--- config.mk ---
export PLATFORM = asap7
export DESIGN_NAME = weighted_rr_arbiter_flat
export DESIGN_NICKNAME = d
export VERILOG_FILES = /design/src/rtl/weighted_rr_arbiter_if.sv /design/src/rtl/weighted_rr_arbiter.sv /design/src/flat_wrapper.sv
export SDC_FILE = /design/constraint.sdc
export NUM_CORES = 1
export LEC_CHECK = 0
export BUFFER_PORTS_ARGS = -buffer_cell BUFx2_ASAP7_75t_R
export CAP_MARGIN = 20
export CELL_PAD_IN_SITES_DETAIL_PLACEMENT = 0
export CELL_PAD_IN_SITES_GLOBAL_PLACEMENT = 2
export CORE_MARGIN = 1
export CORE_UTILIZATION = 38
export CORNER = TC
export CTS_CLUSTER_SIZE = 40
export DETAILED_ROUTE_END_ITERATION = 10
export GPL_TIMING_DRIVEN = 0
export PLACE_DENSITY_LB_ADDON = 0.1
export SLEW_MARGIN = 20
export SYNTH_ARGS = -nofsm -noshare
export SYNTH_HDL_FRONTEND = slang
export SYNTH_SLANG_ARGS = --single-unit
--- constraint.sdc ---
# times in ps, capacitances in fF
create_clock -name clk -period 930 [get_ports clk]
set_input_delay 139.5 -clock clk [delete_from_list [all_inputs] [get_ports clk]]
set_output_delay 139.5 -clock clk [all_outputs]
set_load 0.5 [all_outputs]
--- src/rtl/weighted_rr_arbiter_if.sv ---
// weighted_rr_arbiter_if: request/weight/grant bundle between requesters and the arbiter
interface weighted_rr_arbiter_if #(
  parameter int N  = 4,
  parameter int WW = 4
);
  localparam int IW = $clog2(N);
  logic [N-1:0]    request;
  logic [N*WW-1:0] weight;
  logic            prio_mode;
  logic [N-1:0]    grant;
  logic [IW-1:0]   grant_id;
  logic            grant_valid;
  modport master (output request, weight, prio_mode, input grant, grant_id, grant_valid);
  modport slave  (input request, weight, prio_mode, output grant, grant_id, grant_valid);
endinterface

--- src/rtl/weighted_rr_arbiter.sv ---
// weighted_rr_arbiter: N-way weighted round-robin / fixed-priority arbiter with registered one-hot grant
module weighted_rr_arbiter #(
  parameter int N  = 4,
  parameter int WW = 4
) (
  input logic clk,
  input logic rst_n,
  weighted_rr_arbiter_if.slave bus
);
  localparam int IW = $clog2(N);
  localparam logic [IW:0] NL = (IW+1)'(N);
  typedef enum logic {IDLE, BURST} state_t;
  state_t          state_q, state_d;
  logic [N-1:0]    grant_q, grant_d;
  logic [IW-1:0]   grant_id_q, grant_id_d, ptr_q, ptr_d, win;
  logic [WW-1:0]   credit_q, credit_d, win_w;
  logic            found, hold;
  logic [IW:0]     j;
  // circular search from ptr (or from 0 in fixed-priority mode); first set request wins
  always_comb begin
    found = 1'b0;
    win   = '0;
    win_w = '0;
    j     = '0;
    for (int i = 0; i < N; i++) begin
      j = (bus.prio_mode ? '0 : {1'b0, ptr_q}) + (IW+1)'(i);
      j = j >= NL ? j - NL : j;
      if (!found && bus.request[j[IW-1:0]]) begin
        found = 1'b1;
        win   = j[IW-1:0];
        win_w = bus.weight[j[IW-1:0]*WW +: WW];
      end
    end
  end
  // owner holds while it keeps requesting and has credit left; otherwise take the search winner
  always_comb begin
    hold       = !bus.prio_mode && state_q == BURST && bus.request[grant_id_q] && credit_q > WW'(1);
    state_d    = hold || found ? BURST : IDLE;
    grant_d    = hold ? grant_q : found ? N'(1) << win : '0;
    grant_id_d = hold ? grant_id_q : found ? win : '0;
    credit_d   = hold ? credit_q - WW'(1) : found ? (win_w == '0 ? WW'(1) : win_w) : credit_q;
    ptr_d      = hold || !found || bus.prio_mode ? ptr_q : (win == IW'(N-1) ? '0 : win + IW'(1));
  end
  // state registers with synchronous active-low reset
  always_ff @(posedge clk) begin
    if (!rst_n) begin
      state_q    <= IDLE;
      grant_q    <= '0;
      grant_id_q <= '0;
      ptr_q      <= '0;
      credit_q   <= '0;
    end else begin
      state_q    <= state_d;
      grant_q    <= grant_d;
      grant_id_q <= grant_id_d;
      ptr_q      <= ptr_d;
      credit_q   <= credit_d;
    end
  end
  assign bus.grant       = grant_q;
  assign bus.grant_id    = grant_id_q;
  assign bus.grant_valid = state_q == BURST;
endmodule

--- src/flat_wrapper.sv ---
// flat-port wrapper written by rule: the top's interface ports become plain ports
module weighted_rr_arbiter_flat 
#(
  parameter int N  = 4,
  parameter int WW = 4
)
  (clk, rst_n, bus_request, bus_weight, bus_prio_mode, bus_grant, bus_grant_id, bus_grant_valid);
  weighted_rr_arbiter_if #(.N(N), .WW(WW)) bus_i ();
  input logic clk;
  input logic rst_n;
  input wire logic [$bits(bus_i.request)-1:0] bus_request;
  input wire logic [$bits(bus_i.weight)-1:0] bus_weight;
  input wire logic [$bits(bus_i.prio_mode)-1:0] bus_prio_mode;
  output wire logic [$bits(bus_i.grant)-1:0] bus_grant;
  output wire logic [$bits(bus_i.grant_id)-1:0] bus_grant_id;
  output wire logic [$bits(bus_i.grant_valid)-1:0] bus_grant_valid;
  assign bus_i.request = bus_request;
  assign bus_i.weight = bus_weight;
  assign bus_i.prio_mode = bus_prio_mode;
  assign bus_grant = bus_i.grant;
  assign bus_grant_id = bus_i.grant_id;
  assign bus_grant_valid = bus_i.grant_valid;
  weighted_rr_arbiter #(.N(N), .WW(WW)) u_core (.clk(clk), .rst_n(rst_n), .bus(bus_i));
endmodule
=== Word-level counts from Yosys, hierarchy flattened ===
Index checks and enable logic that the tools add are counted.
W data, S select, Z words.

* RAM bits: 0
* Memories: 0
* Bits in read-only memories: 0
* Bits in latches: 0
* Register bits after elaboration: 13
* Word-level logic and storage cells: 80

* Mux-type cells: 34
* $lt $le $gt $ge: 10
* Eq/ne operators: 1
* Reductions and logical operators: 16
* Divide/modulo/power cells: 0
* $mul: 0
* Shift-type cells: 5
* Add/sub/neg operators: 9
* Bitwise logic cells: 0

{| class="wikitable"
|+ Operators by type and width
! cell !! number
|-
| $shiftx A16 B5 Y4 || 4
|-
| $mux W4 || 8
|-
| $mux W2 || 11
|-
| $lt A2 B3 Y1 const B || 5
|-
| $bmux W1 S2 || 5
|-
| $mux W1 || 10
|-
| $ge A3 B3 Y1 const B || 3
|-
| $sub A2 B1 Y2 const B || 4
|-
| $add A2 B2 Y3 const B || 2
|-
| $logic_and A1 B1 Y1 || 6
|-
| $logic_not A1 Y1 || 5
|-
| $gt A4 B1 Y1 const B || 1
|-
| $logic_not A4 Y1 || 1
|-
| $shl A1 B2 Y4 const A || 1
|-
| $sub A4 B1 Y4 const B || 1
|-
| $add A2 B1 Y3 const B || 1
|-
| $ge A2 B3 Y1 const B || 1
|-
| $logic_or A1 B1 Y1 || 3
|-
| $add A2 B1 Y2 const B || 1
|-
| $eq A2 B2 Y1 const B || 1
|-
| $reduce_bool A2 Y1 || 1
|}

=== Depth between registers and ports, before layout ===
Gate-level depths: netlist of the first run.

* Depth in word-level cells: 19
* Depth in mapped cells: 10

=== Worst setup path after synthesis of the first run ===
Ideal clock, no wire load.

* Kind: input to register
* Start point: input bus_prio_mode
* End point: register u_core.credit_q[0]
* Arrival: 401.0 ps
* Slack: 507.6 ps
* Stages on the path: 9
* Setup time: 21.4 ps
* Path through: BUFx4f -> OA21x2 -> AO21x1 -> OA21x2 -> AND3x1 -> OA211x2 -> OR4x1 -> OR4x1 -> NAND3x1

* Longest elaborated chain between the ends: 19
* Elaborated cells on any way between the ends: 51
* Those cells by class: add/sub (7); order compare (4); shift (4); mux (24); reduce/logical (12)

{| class="wikitable"
|+ RTL lines
! element !! RTL line !! RTL
|-
| start, declared || flat_wrapper.sv:13 || <nowiki>input wire logic [$bits(bus_i.prio_mode)-1:0] bus_prio_mode;</nowiki>
|-
| branches (longest 19 deep; another with $add A2 B1 Y3) || n/a ||
|-
| end signal, assigned || weighted_rr_arbiter.sv:57 || <nowiki>credit_q <= credit_d;</nowiki>
|-
| end, declared || weighted_rr_arbiter.sv:16 || <nowiki>logic [WW-1:0] credit_q, credit_d, win_w;</nowiki>
|}

Parallel ways; which one is timed is not known. The select of a mux whose other input is x is not followed.
A chain may end at the register's enable or synchronous reset.

=== Worst setup path after layout of the first run ===
Ends and elaborated chain as after synthesis.

==> results of run 1 <==
[through the flow]
step	setup slack (ps)	power [uW]	hold slack, ps	util (%)
floorplan	508	79.5	67.7	-
global placement	462	89.7	69.1	46.2
detailed placement	462	89.6	69.4	46.2
CTS	513	103	69.4	46.9
global route	504	107	72.5	46.9
finish	512	103	69.5	46.9
[registers in the layout, summed over array words and instances, names as in the netlist]
name and flops:
u_core.bus.grant_id 2, u_core.bus.grant_valid 1, u_core.ptr_q 2, u_core.bus.grant 4, u_core.credit_q 4
[worst register-to-register path, stage by stage, from the launching register on]
cell and delay, ps:
DFFHQNx1 64, BUFx6f 29, INVx2 18, AND2x2 26, AOI221x1 48, AND3x1 46
OA211x2 45, OR4x1 41, OR4x1 40, NAND3x1 17
[area by class of cell]
| cell class | instances | area [um2] | area share (%) |
|---|---|---|---|
| Multi-Input combinational cell | 174 | 17.7 | 63.7 |
| Buffer | 17 | 1.39 | 4.98 |
| Clock buffer | 4 | 0.423 | 1.52 |
| Tap cell | 56 | 1.63 | 5.88 |
| Inverter | 18 | 0.802 | 2.89 |
| Sequential cell | 13 | 3.79 | 13.6 |
| Timing Repair Buffer | 28 | 2.04 | 7.35 |
[report_power, final]
part           total [uW]  switching, uW  internal [uW]
Sequential           25.7           3.16           22.6
Combinational        63.2           30.3           33.0
Clock                14.0           6.17           7.81
[routing by layer]
metal	wire length, um	part of all wire (%)	vias up
M7	0	0	-
M6	0	0	0
M5	15	2.7	0
M4	43	7.6	16
M3	250	44	105
M2	255	45	1164
M1	-	-	866
[cells by family (layout without fill, tap and decap cells)]
| group | Yosys count | count (layout) | synth area share (%) |
|---|---|---|---|
| simple gates | 90 | 90 | 34.7 |
| compound gates | 81 | 81 | 38.0 |
| buf+inv | 35 | 67 | 9.23 |
| flops | 13 | 13 | 16.0 |
| xor+xnor | 3 | 3 | 2.09 |
[synth_stat cells]
cell / number
AND2x2: 26
AND3x1: 18
AND4x1: 3
AND4x2: 1
AO21x1: 28
AO221x1: 11
AO222x2: 1
AO32x1: 3
AOI21x1: 6
AOI221x1: 1
AOI22x1: 1
BUFx2: 13
BUFx3: 2
BUFx4f: 1
BUFx6f: 1
DFFHQNx1: 13
INVx1: 17
INVx2: 1
NAND2x1: 11
NAND2x2: 1
NAND3x1: 2
NOR2x1: 8
OA211x2: 11
OA21x2: 13
OAI21x1: 4
OAI22x1: 2
OR2x2: 7
OR3x1: 8
OR4x1: 5
XNOR2x2: 2
XOR2x1: 1
[worst max-delay path by stage]
| stage | cells after the start | endpoint | slack (ps) |
|---|---|---|---|
| 6_report | 10 | u_core.credit_q[0] | 512 |
| 5_1_grt | 10 | u_core.credit_q[0] | 504 |
| 4_1_cts | 10 | u_core.credit_q[0] | 513 |
| 3_5_place_dp | 10 | u_core.credit_q[0] | 462 |
| 3_3_place_gp | 10 | u_core.credit_q[0] | 462 |
| 2_1_floorplan | 9 | u_core.credit_q[0] | 508 |
==> results.sh, run 1 <==
export IMPL_via_per_inst=6.94
export IMPL_route_detailed_drc=0
export IMPL_yosysWarnings=1
export IMPL_fin_skew_ps=3.47
export IMPL_status="finished clean"
export IMPL_slew_viol_final=0
export IMPL_clkTransAtPathRegs_ps=28
export IMPL_whs_path_depth=2
export IMPL_hold_path_class="register to register"
export IMPL_p_per_area_mw_per_mm2=3700
export IMPL_fin_tns_setup_ps=0
export IMPL_synth_cells=222
export IMPL_io_pins=30
export IMPL_synth_net_count=245
export IMPL_dr_first_iter_drc_count=62
export IMPL_power_leakage_uw=0.0232
export IMPL_cts_root_buf="BUFx2"
export IMPL_stdcell_area_um2=27.8
export IMPL_yosysUniqueCellTypes=31
export IMPL_grt_pass1_wl_um=927
export IMPL_rows=28
export IMPL_ys_ff_latch=13
export IMPL_cp_data_arrival_time_ps=447
export IMPL_dr_pass1_iters=2
export IMPL_hold_viol=0
export IMPL_cpPeakStageDelay_ps=45
export IMPL_avgRoutedWirePerCell_um=1.82
export IMPL_cp_num_buf_inv=2
export IMPL_grt_usage_pct=7.20
export IMPL_core_area_um2=59.2
export IMPL_path_cells="BUFx2 -> BUFx4f -> OA21x2 -> AO21x1 -> OA21x2 -> AND3x1 -> OA211x2 -> OR4x1 -> OR4x1 -> NAND3x1"
export IMPL_die_h_um=9.90
export IMPL_synth_top_cells_by_area="DFFHQNx1 16%, AO21x1 10%, AND2x2 9.6%"
export IMPL_layout_common_cells="44 x BUFx2, 28 x AO21x1, 26 x AND2x2, 18 x AND3x1, 17 x INVx1"
export IMPL_cts_setup_buffers=0
export IMPL_post_cts_resized=0
export IMPL_r2r_cells=9
export IMPL_cts_made_buffers=3
export IMPL_htreeDepth=1
export IMPL_min_from="u_core.bus.grant[3]"
export IMPL_path_delay_family="compound AO/OA/AOI/OAI gates"
export IMPL_dpl_cell_area_um2=27.4
export IMPL_syn_area_um2=23.7
export IMPL_n_antenna_cell=0
export IMPL_r2r_start="u_core.ptr_q[0]"
export IMPL_grt_pass1_vias=2003
export IMPL_path_class="primary input to register"
export IMPL_final_period_utilization_pct=44.9
export IMPL_irDropWorstVdd_uv=682
export IMPL_numPortBuffers=28
export IMPL_placed_cells=306
export IMPL_grtUsagem2_pct=18.3
export IMPL_gr_usage_m3_pct=13.0
export IMPL_use_m4_pct=2.15
export IMPL_top_usage_layer="M2"
export IMPL_cp_data_required_time_ps=960
export IMPL_r2r_setup_slack_ps=543
export IMPL_synth_yosys_seq_area_share_pct=16.0
export IMPL_hold_path_end="u_core.bus.grant[3]"
export IMPL_ant_nets=0
export IMPL_gp_congestion=0.550
export IMPL_r2r_end="u_core.credit_q[0]"
export IMPL_maxCapViolations=0
export IMPL_synth_top_cell_area_share_pct=16.0
export IMPL_drive_above_1_share_pct=44.1
export IMPL_tightestPinTransition_ps=94.9
export IMPL_cp_start_kind="primary input"
export IMPL_numClockSinks=13
export IMPL_max_slew_margin_pct=70.3
export IMPL_die_area_um2=97.9
export IMPL_finalWirelength_um=565
export IMPL_grt_max_degree=11
export IMPL_fill_cells=364
export IMPL_startpoint="bus_prio_mode"
export IMPL_syn_to_final_growth_pct=17.3
export IMPL_mostFrequentLayoutCell="BUFx2"
export IMPL_post_route_min_period_ps=418
export IMPL_num_vias=2151
export IMPL_num_nets_final=278
export IMPL_crit_fanout=10
export IMPL_start_util_pct=40.0
export IMPL_dieWidth_um=9.90
export IMPL_dpl_hpwl_um=439
export IMPL_cts_tree="built"
export IMPL_synth_area_per_cell_um2=0.107
export IMPL_layoutNonFillerInstCount=310
export IMPL_end_kind="register"
export IMPL_cp_slowest_cell="OA211x2"
export IMPL_cts_max_path_buffers=2
export IMPL_grt_setup_unrepaired="false"
export IMPL_setup_viol=0
export IMPL_grt_overflow_total=0
export IMPL_hold_buffers=0
export IMPL_synth_top_area_cell="DFFHQNx1"
export IMPL_clock_fmax_mhz=2390
export IMPL_clock_latency_ps=44
Note: power is estimated with default switching activity, not from simulation.
==> run 2, diff against run 1 <==
--- a/config.mk
+++ b/config.mk
@@ -5,12 +5,13 @@
 export SDC_FILE = /design/constraint.sdc
 export NUM_CORES = 1
 export LEC_CHECK = 0
+export ABC_AREA = 1
 export BUFFER_PORTS_ARGS = -buffer_cell BUFx2_ASAP7_75t_R
 export CAP_MARGIN = 20
 export CELL_PAD_IN_SITES_DETAIL_PLACEMENT = 0
 export CELL_PAD_IN_SITES_GLOBAL_PLACEMENT = 2
 export CORE_MARGIN = 1
-export CORE_UTILIZATION = 38
+export CORE_UTILIZATION = 32
 export CORNER = TC
 export CTS_CLUSTER_SIZE = 40
 export DETAILED_ROUTE_END_ITERATION = 10
==> constraint.sdc (replaced) <==
# times in ps, capacitances in fF
create_clock -name clk -period 340 [get_ports clk]
set_input_delay 51 -clock clk [delete_from_list [all_inputs] [get_ports clk]]
set_output_delay 51 -clock clk [all_outputs]
set_load 0.5 [all_outputs]
==> run 2 against run 1 <==
Effect of this change:
- area after synthesis increased by 11%
- clock power up 94%
- highest routed layer unchanged
- worst hold slack worse by 39 ps
- largest cell class unchanged
- count of clock-buffer cells in the layout is the same
==> results.sh, run 2 <==
export IMPL_grt_max_degree=11
export IMPL_ant_nets=0
export IMPL_clock_fmax_mhz=2970
export IMPL_power_leakage_uw=0.0274
export IMPL_syn_area_um2=26.3
export IMPL_max_slew_margin_pct=65.5
export IMPL_grt_usage_pct=6.17
export IMPL_dr_first_iter_drc_count=16
export IMPL_grt_overflow_total=0
export IMPL_grt_pass1_vias=2075
export IMPL_finalWirelength_um=594
export IMPL_syn_to_final_growth_pct=27.6
export IMPL_cpPeakStageDelay_ps=58
export IMPL_htreeDepth=1
export IMPL_path_delay_family="simple AND/OR/NAND/NOR gates"
export IMPL_fill_cells=483
export IMPL_num_nets_final=329
export IMPL_r2r_start="u_core.ptr_q[0]"
export IMPL_clock_latency_ps=42
export IMPL_synth_top_cells_by_area="NAND2x1 16%, DFFHQNx1 14%, OAI21x1 12%"
export IMPL_tightestPinTransition_ps=111
export IMPL_hold_buffers=0
export IMPL_post_route_min_period_ps=336
export IMPL_avgRoutedWirePerCell_um=1.60
export IMPL_cp_data_arrival_time_ps=365
export IMPL_hold_viol=0
export IMPL_dr_pass1_iters=3
export IMPL_synth_simple_area_share_pct=38.4
export IMPL_synth_yosys_seq_area_share_pct=14.4
export IMPL_cp_data_required_time_ps=369
export IMPL_fin_skew_ps=3.18
export IMPL_path_cells="BUFx6f -> NOR2x2 -> XNOR2x2 -> NAND2x2 -> AOI21x1 -> NAND2x2 -> AOI22x1 -> BUFx3 -> OR3x1 -> AOI21x1"
export IMPL_io_pins=30
export IMPL_numPortBuffers=28
export IMPL_synth_net_count=273
export IMPL_num_vias=2180
export IMPL_cts_root_buf="BUFx2"
export IMPL_power_frac_clock_pct=8.6
export IMPL_synth_ff_type="DFFHQNx1"
export IMPL_synth_area_per_cell_um2=0.105
export IMPL_cp_slowest_cell="DFFHQNx1"
export IMPL_die_h_um=11.1
export IMPL_dieWidth_um=11.1
export IMPL_clkTransAtPathRegs_ps=25
export IMPL_cts_made_buffers=3
export IMPL_synth_xor_area_share_pct=2.43
export IMPL_synthAdderAreaFrac_pct=0
export IMPL_start_util_pct=32.8
export IMPL_yosysMostFrequentCell="NAND2x1"
export IMPL_drive_above_1_share_pct=34.1
export IMPL_irDropWorstVdd_uv=2370
export IMPL_cp_num_buf_inv=2
export IMPL_slew_viol_final=0
export IMPL_synth_comb_area_leader="simple AND/OR/NAND/NOR gates"
export IMPL_synth_top_cell_area_share_pct=16.3
export IMPL_seqPwrFrac_pct=21.7
export IMPL_stdcell_area_um2=33.6
export IMPL_maxCapViolations=0
export IMPL_end_kind="register"
export IMPL_fin_tns_setup_ps=0
export IMPL_grt_setup_unrepaired="true"
export IMPL_swShare_pct=45.4
export IMPL_cts_max_path_buffers=2
export IMPL_multi_input_area_um2=20.9
export IMPL_route_detailed_drc=0
export IMPL_final_period_utilization_pct=98.9
export IMPL_n_antenna_cell=0
export IMPL_min_from="rst_n"
export IMPL_cts_tree="built"
export IMPL_p_sw_uw=143
export IMPL_combPwrFrac_pct=69.8
export IMPL_regArea_um2=3.79
export IMPL_hold_path_class="primary input to register"
export IMPL_p_per_area_mw_per_mm2=9380
export IMPL_crit_fanout=8
export IMPL_setup_viol=0
export IMPL_grt_pass1_wl_um=974
export IMPL_synthTopCellsByCount="49 x NAND2x1, 33 x INVx1, 26 x OAI21x1"
export IMPL_ys_ff_latch=13
export IMPL_gp_congestion=0.525
export IMPL_core_area_um2=80.4
export IMPL_via_per_inst=5.88
export IMPL_yosysUniqueCellTypes=26
export IMPL_path_class="register to register"
export IMPL_async_flop_share_pct=0
export IMPL_yosysWarnings=1
export IMPL_synth_top_area_cell="NAND2x1"
export IMPL_dpl_cell_area_um2=30.4
export IMPL_startpoint="u_core.ptr_q[0]"
export IMPL_numClockSinks=13
export IMPL_synth_cells=250
export IMPL_layout_common_cells="46 x NAND2x1, 35 x BUFx2, 32 x INVx1, 26 x OAI21x1, 24 x AO21x1"
export IMPL_status="finished clean"
export IMPL_cp_start_kind="register"
export IMPL_mostFrequentLayoutCell="NAND2x1"
export IMPL_synth_compound_area_share_pct=36.0
export IMPL_die_area_um2=123
export IMPL_rows=33
export IMPL_cell_internal_pwr_uw=172
export IMPL_dpl_hpwl_um=459
run 2: cell types whose count changed after synthesis, sizes merged, moves of 10 or more:
cell,before,now
AO221,11,0
AND2,26,7
AOI21,6,23
AND3,18,3
OAI21,4,26
NOR2,8,22
INV,18,35
OA211,11,1
NAND2,12,52
run 2: kinds of logic after synthesis:
group / Yosys count
compound gates: 88
xor+xnor: 4
buf+inv: 43
flops: 13
simple gates: 102
run 2: cell type report:
cell class | count | area share [%]
multi-input combinational | 194 | 62.1
tap | 66 | 5.72
sequential | 13 | 11.3
timing repair buffer | 51 | 12.6
inverter | 35 | 4.86
buffer | 8 | 2.56
clock buffer | 4 | 0.867
run 2: repair_timing:
item / CTS / global route
setup buffers: 17 / 6
pin swaps: 11 / 8
endpoints found under the hold margin: 0 / 0
resized for setup: 13 / 3
endpoints found under the setup margin: 12 / 9
run 2: final timing paths:
| path | endpoint | slack, ps | depth (start not counted) |
|---|---|---|---|
| max reg2reg | u_core.bus.grant[0] | 4 | 10 |
| min | u_core.credit_q[2] | 31 | 2 |
| max | u_core.bus.grant[0] | 4 | 10 |
| min reg2reg | u_core.credit_q[3] | 66 | 2 |
run 2: power by group through the flow:
stage | combinational [uW] | clock, uW | sequential [uW]
global placement | 189 | 0 | 70.3
finish | 220 | 27.1 | 68.3
detailed placement | 188 | 0 | 70.3
floorplan | 161 | 0 | 69.3
global route | 232 | 29.6 | 69.2
CTS | 213 | 27.7 | 68.3
run 2: routing by layer:
metal  up-vias  GRT usage, %  wire, um
M7           -             0         0
M6           0             0         0
M5           0          1.23        16
M4          17          1.77        31
M3          68          10.9       263
M2        1169          16.1       283
M1         926             -         -
run 2: stage by stage:
step / utilization (%) / power, uW / setup slack, ps / hold WS, ps / instances
2_1_floorplan: - / 231 / -14.7 / 54.1 / 250
3_3_place_gp: 37.8 / 260 / -59.2 / 67.7 / 344
3_5_place_dp: 37.8 / 259 / -55.1 / 65.9 / 344
4_1_cts: 40.8 / 309 / 0.122 / 31.2 / 365
5_1_grt: 41.8 / 330 / -7.43 / 28.8 / 371
6_report: 41.8 / 315 / 3.86 / 30.8 / 371
